--- config.mk ---
export PLATFORM = asap7
export DESIGN_NAME = img_mem_loader
export DESIGN_NICKNAME = d
export VERILOG_FILES = /design/src/rtl/img_mem_loader.sv
export SDC_FILE = /design/constraint.sdc
export NUM_CORES = 1
export LEC_CHECK = 0
export BUFFER_PORTS_ARGS = -buffer_cell BUFx3_ASAP7_75t_R
export CAP_MARGIN = 20
export CORE_MARGIN = 1.5
export CORE_UTILIZATION = 35
export CORNER = TC
export DETAILED_ROUTE_END_ITERATION = 12
export SLEW_MARGIN = 20
export SYNTH_ARGS = -nofsm -noshare
export SYNTH_HDL_FRONTEND = slang
export SYNTH_SLANG_ARGS = --single-unit
--- constraint.sdc ---
# times in ps, capacitances in fF
create_clock -name clk -period 490 [get_ports clk]
set_input_delay 24.5 -clock clk [delete_from_list [all_inputs] [get_ports clk]]
set_output_delay 24.5 -clock clk [all_outputs]
set_load 0.5 [all_outputs]
--- src/rtl/img_mem_loader.sv ---
// Write side of the image block RAM: streams an IMG_W x IMG_W pixel image in
// raster order and stores it row-major inside a zero border PAD cells wide.
module img_mem_loader #(
  parameter int IMG_W  = 64,
  parameter int PAD    = 2,
  parameter int PIX_W  = 8,
  parameter int ADDR_W = 13
) (
  input  logic              clk,
  input  logic              rst,
  input  logic              start,
  input  logic              s_valid,
  input  logic [PIX_W-1:0]  s_data,
  output logic              s_ready,
  output logic              mem_we,
  output logic [ADDR_W-1:0] mem_addr,
  output logic [PIX_W-1:0]  mem_din,
  output logic              busy,
  output logic              img_ready,
  output logic [7:0]        frame_cnt
);

  localparam int PW = IMG_W + 2 * PAD;
  localparam logic [ADDR_W-1:0] LAST_IDX = ADDR_W'(PW - 1);
  localparam logic [ADDR_W-1:0] LO_IDX   = ADDR_W'(PAD);
  localparam logic [ADDR_W-1:0] HI_IDX   = ADDR_W'(PAD + IMG_W);

  typedef enum logic [1:0] {IDLE, FILL, DONE} state_t;

  state_t            state;
  logic [ADDR_W-1:0] row;
  logic [ADDR_W-1:0] col;
  logic [ADDR_W-1:0] addr;
  logic              interior;
  logic              advance;

  assign interior = (row >= LO_IDX) && (row < HI_IDX) && (col >= LO_IDX) && (col < HI_IDX);
  assign s_ready  = (state == FILL) && interior;
  assign advance  = (state == FILL) && (!interior || s_valid);

  // addr tracks row*PW+col incrementally: the scan is strictly row-major,
  // so every advance moves exactly one address forward.
  always_ff @(posedge clk or negedge rst) begin
    if (!rst) begin
      state     <= IDLE;
      row       <= '0;
      col       <= '0;
      addr      <= '0;
      mem_we    <= 1'b0;
      mem_addr  <= '0;
      mem_din   <= '0;
      busy      <= 1'b0;
      img_ready <= 1'b0;
      frame_cnt <= '0;
    end else begin
      mem_we <= 1'b0;
      case (state)
        IDLE: begin
          if (start) begin
            state     <= FILL;
            row       <= '0;
            col       <= '0;
            addr      <= '0;
            img_ready <= 1'b0;
            busy      <= 1'b1;
          end
        end
        FILL: begin
          if (advance) begin
            mem_we   <= 1'b1;
            mem_addr <= addr;
            mem_din  <= interior ? s_data : '0;
            addr     <= addr + 1'b1;
            if (col == LAST_IDX) begin
              col <= '0;
              if (row == LAST_IDX) state <= DONE;
              else                 row   <= row + 1'b1;
            end else begin
              col <= col + 1'b1;
            end
          end
        end
        DONE: begin
          busy      <= 1'b0;
          img_ready <= 1'b1;
          frame_cnt <= frame_cnt + 1'b1;
          state     <= IDLE;
        end
        default: state <= IDLE;
      endcase
    end
  end

endmodule

==> metrics, run 1 <==
via count roughly 4,000; Most used DFF post-synth DFFASRHQNx1; RePlAce Congestion approximately 0.53; Period minus WS final 397 ps; Setup crit start kind flip-flop; post-synthesis simple-gate area fraction 20.4%; Setup CP Type flip-flop to flip-flop; RR Endpoint col[4]; post-layout instance area 68.9 um2; Total GRT Usage under 10%; port bufs 44; largest family of logic cells by synthesized area simple AND/OR/NAND/NOR gates; setup tns final 0 ps; Min Hold Slack just over 7 ps; CP Launch Point col[2]; synthesized-area fraction occupied by adder cells 0%; M2 Wirelength roughly 430 um; Post-CTS Setup Inserts 0; critical path cell sequence AND4x1 -> XNOR2x2 -> OA221x2 -> AO21x1 -> INVx3 -> AND5x1 -> AO21x1; RSZ-0062 raised after global routing no; most frequent CP cell AO21x1; Slew Limit Fails 0; M3 WL roughly 520 um; DP HPWL between 700 and 800 um; pre-CTS setup slack roughly 110 ps; WL M4 approximately 90 um; Synth top area share about half; dpl cell area around 65 um2; DRC Markers 0; Seq cells post-synth between 70 and 80; Tot Pwr ~0.47 mW; # IOs 45; DIE AREA 245 um2; placed cell count a little under 600; DRT antenna net count 0; share of post-route cells with drive strength above 1 27.1%; Post-Synthesis Cells 401; post-synthesis xor/xnor area fraction under 10%; pwr dens between 6000 and 7000 nW/um2; Rows 46; post-cts sizing count 0; Slew @ Worst Pin about 190 ps; number of global-route vias before repair ~3,700; Clk Latency, worst-skew pair around 64 ps; clk_skew around 4.2 ps; Mapped Area approximately 56 um2; worst min path class input pin to flip-flop; Crit path largest cell delay 81 ps; Num Clock Sinks 73; Peak Freq approximately 2.5 GHz; static leakage 52.7 nW; period utilization between 80% and 90%; top cells by area, synth DFFASRHQNx1, AO21x1, INVx1, OA21x2, AND2x2; final core utilization between 40% and 50%; WP buf/inv 1; library cells used by synthesis 33; Final WS setup between 90 and 100 ps; stages on the worst setup path 7; Rel. slew slack ~42%; die width roughly 16 um; hold_sp start; Worst IR Drop VDD ~1700 uV; Core Box Area between 150 and 200 um2; global-route wire length before repair around 1700 um; Root Driver BUFx4; fraction of registers with async set/reset 100%; critical path's top delay family simple AND/OR/NAND/NOR gates; largest net degree at the start of global routing 74; CTS buffer count 9; Clock Tree Buf Depth 2; # setup viols final 0; final wirelength 1060 um; chip height between 15 and 20 um; slowest stage cell, crit path DFFASRHQNx1; yosys warns 1; vias per cell 6.32; clock-pin slew on the worst setup and hold paths 24 ps; CP Capture Point col[4]; drt pass-1 iters 4; WL/cell between 1.5 and 2 um; outcome finished, final reports clean; Worst EP arrival between 400 and 500 ps; final hold viol count 0; r2r setup slk between 90 and 100 ps; Initial Util 35.8%; Nets 557; sequential-to-total area share from yosys stat 49.4%; CP max FO 53; CTS tree built; Ant. Diodes 0; Crit. End Element flip-flop; Overflow after GRT 0; total of max-cap violations 0; Yosys top cell by area DFFASRHQNx1; reg2reg start col[2]; Mapped Avg Cell Area ~0.14 um2; cts hold-fix bufs 25; R2R cell count 7; Finished Layout Cells 642; Starting DRT DRC Count ~120; layout overhead on the synthesized area 23.0%; Worst Path Required 539 ps; CTS H-tree lvls 3; complex-gate fraction of the synthesized area around 20%
[Yosys cell counts, types with 2 or more instances]
cell type	instances
NOR3x1	2
BUFx3	5
BUFx2	9
OR2x2	7
AND3x1	15
AO221x1	3
NOR2x1	13
AND4x1	13
INVx1	77
AO22x1	3
AO32x1	11
DFFASRHQNx1	73
AND5x1	6
AO21x1	52
OR3x1	16
OA21x2	16
OR5x1	4
AOI21x1	8
NAND2x1	15
XNOR2x2	8
OR4x1	9
OAI21x1	7
OR4x2	3
OA22x2	2
AND2x2	16
[worst register-to-register path, stage by stage, from the launching register on]
cell	delay [ps]
DFFASRHQNx1	81
AND4x1	43
XNOR2x2	39
OA221x2	38
AO21x1	28
INVx3	46
AND5x1	89
AO21x1	18
[power by group]
part / internal, mW / switching [mW]
Sequential: 0.172 / 0.0377
Combinational: 0.0798 / 0.0663
Clock: 0.0492 / 0.0645
[kinds of logic (layout without fill, tap and decap cells)]
| group | Yosys count | after routing |
|---|---|---|
| other | 1 | 73 |
| and+or+nand+nor | 120 | 120 |
| DFF | 73 | 73 |
| xor gates and xnor gates | 8 | 8 |
| buffers and inverters | 93 | 170 |
| AOI/OAI and AO/OA | 106 | 106 |
[routing by layer]
metal  part of all wire [%]  track usage, %  vias up
M7                        0               0        -
M3                       49            10.6      189
M2                       40            11.9     2248
M4                      8.5            1.97       35
M1                        -               -     1583
M5                      2.7            1.88        0
M6                        0               0        0
[cell type report]
class / count / area, um2
clock buffers: 12 / 1.27
repair buffers: 76 / 6.69
fillers: 799 / 87.4
flip-flops and latches: 73 / 27.7
clock inverters: 4 / 0.321
well taps: 92 / 2.68
multi-input cells: 234 / 23.6
inverters: 78 / 3.44
tie cells: 73 / 3.19
[worst min-delay path by stage]
stage / to / cells past startpoint
after floorplan: addr[0] / 0
after global placement: mem_din[5] / 2
after detailed placement: mem_din[4] / 2
after CTS: mem_addr[6] / 1
after global routing: mem_din[7] / 3
final: img_ready / 4
[placed cells by master, fill, tap and decap left out, types with 2 or more instances in the layout]
cell type / count
BUFx4: 9
OAI21x1: 7
OR3x1: 16
AOI21x1: 8
INVx3: 4
OR2x2: 7
XNOR2x2: 8
OA21x2: 16
AND4x1: 13
AND5x1: 6
AO22x1: 3
DFFASRHQNx1: 73
TIEHIx1: 73
OR4x1: 9
AND3x1: 15
OR4x2: 3
OA22x2: 2
BUFx2: 31
BUFx3: 45
NOR3x1: 2
NOR2x1: 13
INVx1: 77
AO32x1: 11
BUFx16f: 2
AND2x2: 16
AO221x1: 3
OR5x1: 4
NAND2x1: 15
AO21x1: 52
[state kept, by name (all words and copies together), names as in the netlist]
| signal | flops |
|---|---|
| addr | 13 |
| col | 13 |
| mem_addr | 13 |
| row | 13 |
| frame_cnt | 8 |
| mem_din | 8 |
| state | 2 |
| busy | 1 |
| img_ready | 1 |
| mem_we | 1 |
Power figures use the tool's default switching activity.
==> run 2, diff against run 1 <==
==> constraint.sdc (replaced) <==
# times in ps, capacitances in fF
create_clock -name clk -period 325 [get_ports clk]
set_input_delay 16.25 -clock clk [delete_from_list [all_inputs] [get_ports clk]]
set_output_delay 16.25 -clock clk [all_outputs]
set_load 0.5 [all_outputs]
==> run 2 against run 1 <==
Net effect:
- the flow now finishes with violations (hold timing)
- highest routed layer unchanged
- non-clock buffer count increased by 43
- global-route usage increased by 0.24 points
- combinational power increased by 97%
- total power increased by 65%
- final cell count increased by 6.9%
- critical path depth unchanged
- wire length increased by 4.3%
- count of clock-buffer cells in the layout unchanged
- maximum frequency increased by 25%
==> metrics, run 2 (synthesis results as in run 1) <==
outcome finished, violations left; failing checks hold timing; Worst IR Drop VDD 2520 uV (+49%); period utilization 97.7% (+17 points); Comb power frac 37.1% (+6.0 points); # IOs 45 (unchanged); vias per cell 6.17 (-2.4%); Crit. End Element flip-flop; WL/cell 1.61 um (-2.4%); Pint 0.506 mW (+68%); chip height 15.6 um (unchanged); GRT Max-Usage Layer M2; DRC Markers 0 (unchanged); Num Clock Sinks 73 (unchanged); area of the multi-input gates 23.6 um2 (+0.12%); Overflow after GRT 0 (unchanged); Total GRT Usage 5.62% (+0.24 points); most common cell after layout, fill and taps aside BUFx3; Period minus WS final 318 ps (-79.0 ps); clock-pin slew on the worst setup and hold paths 25 ps (about the same); Slew @ Worst Pin 232 ps (+46.8 ps); DIE AREA 245 um2 (unchanged); FILL cells 815 (+2.0%); Nets 601 (+7.9%); Root Driver BUFx4; Starting DRT DRC Count 88 (-26%); Initial Util 35.8% (unchanged); final hold viol count 1 (+1); Flop pwr share 37.7% (-6.9 points); Crit path largest cell delay 62 ps (-19 ps); final wirelength 1110 um (+4.3%); Clock power frac 25.2% (+1.0 points); DRT antenna net count 0 (unchanged); Clk Latency, worst-skew pair 65 ps (about the same); CTS tree built; GR Util M2 11.8% (-0.11 points); worst min path class input pin to async pin; Setup CP Type flip-flop to flip-flop; commonest cells after routing, fill and taps aside BUFx3, INVx1, DFFASRHQNx1, TIEHIx1, AO21x1; via count 4,231 (+4.3%); Slew Limit Fails 0 (unchanged); CTS buffer count 9 (unchanged); CTS H-tree lvls 3 (unchanged); Setup crit start kind flip-flop; M3 WL 564 um (+9.5%); M2 Wirelength 427 um (+0.23%); share of post-route cells with drive strength above 1 32.8% (+5.7 points); GRT M3 Usage 11.4% (+0.86 points); DP HPWL 778 um (+11%); port bufs 44 (unchanged); Worst Path Required 373 ps (-166 ps); Net Sw Frac 34.6% (-1.3 points); Worst EP arrival 366 ps (-80 ps); static leakage 61.4 nW (+16%); P_sw 0.267 mW (+59%); clk_skew 4.43 ps (+0.262 ps); largest net degree at the start of global routing 74 (unchanged); total of max-cap violations 0 (unchanged); pwr dens 10,600 nW/um2 (+56%); critical path cell sequence AND4x1 -> XNOR2x2 -> OA221x2 -> AO21x2 -> INVx5 -> AND5x1 -> AO21x1; Min Hold Slack -0.227 ps (-7.48 ps); Peak Freq 3.15 GHz (+25%); slowest stage cell, crit path DFFASRHQNx1; WL M4 83 um (-7.8%); Rows 46 (unchanged); # setup viols final 0 (unchanged); Ant. Diodes 0 (unchanged); CP max FO 19 (-64%); GRT M4 Usage 2.12% (+0.14 points); global-route wire length before repair 1800 um (+4.6%); Tot Pwr 0.773 mW (+65%); die width 15.6 um (unchanged); Sequential Area 27.7 um2 (unchanged); number of global-route vias before repair 3,976 (+6.5%); Clock Tree Buf Depth 2 (unchanged); drt pass-1 iters 3 (-1); Rel. slew slack 27.5% (-15 points); layout overhead on the synthesized area 30.1%; Core Box Area 156 um2 (unchanged); RePlAce Congestion 0.529 (-0.64%)
[run 2: changes by cell type in the layout (fill, tap and decap cells not counted), sizes merged]
cell / change
BUF: +43
INV: +1
[run 2: metrics by stage]
| stage | worst slack, ps | instances | util, % | area, um2 | setup TNS (ps) |
|---|---|---|---|---|---|
| final | 7.32 | 686 | 46.6 | 72.8 | 0 |
| after global routing | -0.661 | 686 | 46.6 | 72.8 | -0.661 |
| after CTS | 0.296 | 682 | 46.3 | 72.4 | 0 |
| after detailed placement | 0.462 | 638 | 43.8 | 68.5 | 0 |
| after global placement | 6.76 | 638 | 43.8 | 68.5 | 0 |
| after floorplan | -0.845 | 473 | - | 59.3 | -1.00 |
[run 2: final cells by class]
class                           instances  area share (%)
Tap cell                               92            3.68
Clock buffer                           12            2.10
Inverter                               78            4.76
Sequential cell                        73            38.0
Multi-Input combinational cell        234            32.5
Tie cell                               73            4.38
Timing Repair Buffer                  119            14.0
Timing Repair inverter                  1           0.100
Clock inverter                          4           0.521
[run 2: power by group through the flow]
stage / clock, mW / combinational, mW / sequential, mW
global route: 0.208 / 0.303 / 0.295
floorplan: 0 / 0.170 / 0.311
finish: 0.195 / 0.287 / 0.292
detailed placement: 0 / 0.277 / 0.298
global placement: 0 / 0.274 / 0.298
CTS: 0.199 / 0.284 / 0.292
[run 2: path summary, 6_finish.rpt]
check,slack [ps],from,cells after the start,to
setup reg to reg,7,col[3],7,addr[9]
setup / recovery,7,col[3],7,addr[9]
max in group asynchronous,269,rst,2,mem_din[0]
min in group clk,14,start,5,img_ready
hold reg to reg,56,img_ready,1,img_ready
hold / removal,-0.2,rst,2,mem_addr[7]
[run 2: worst max-delay path: cells and delay by family (launching register included)]
| kind | cells | cell delay, ps |
|---|---|---|
| XOR/XNOR | 1 | 39 |
| buffers and inverters | 1 | 23 |
| AO/OA/AOI/OAI | 3 | 92 |
| AND/OR/NAND/NOR | 2 | 80 |
| flip-flops | 1 | 62 |
[run 2: repair_timing]
action / in CTS / in global routing
setup endpoints to repair: 0 / 28
hold buffers: 28 / 0
resized for setup: 0 / 5
hold endpoints to repair: 64 / 0
setup buffers: 0 / 3
[run 2: layer usage]
| metal | part of all wire (%) | vias up |
|---|---|---|
| M7 | 0 | - |
| M5 | 2.8 | 0 |
| M6 | 0 | 0 |
| M3 | 51 | 191 |
| M4 | 7.5 | 31 |
| M1 | - | 1671 |
| M2 | 39 | 2338 |
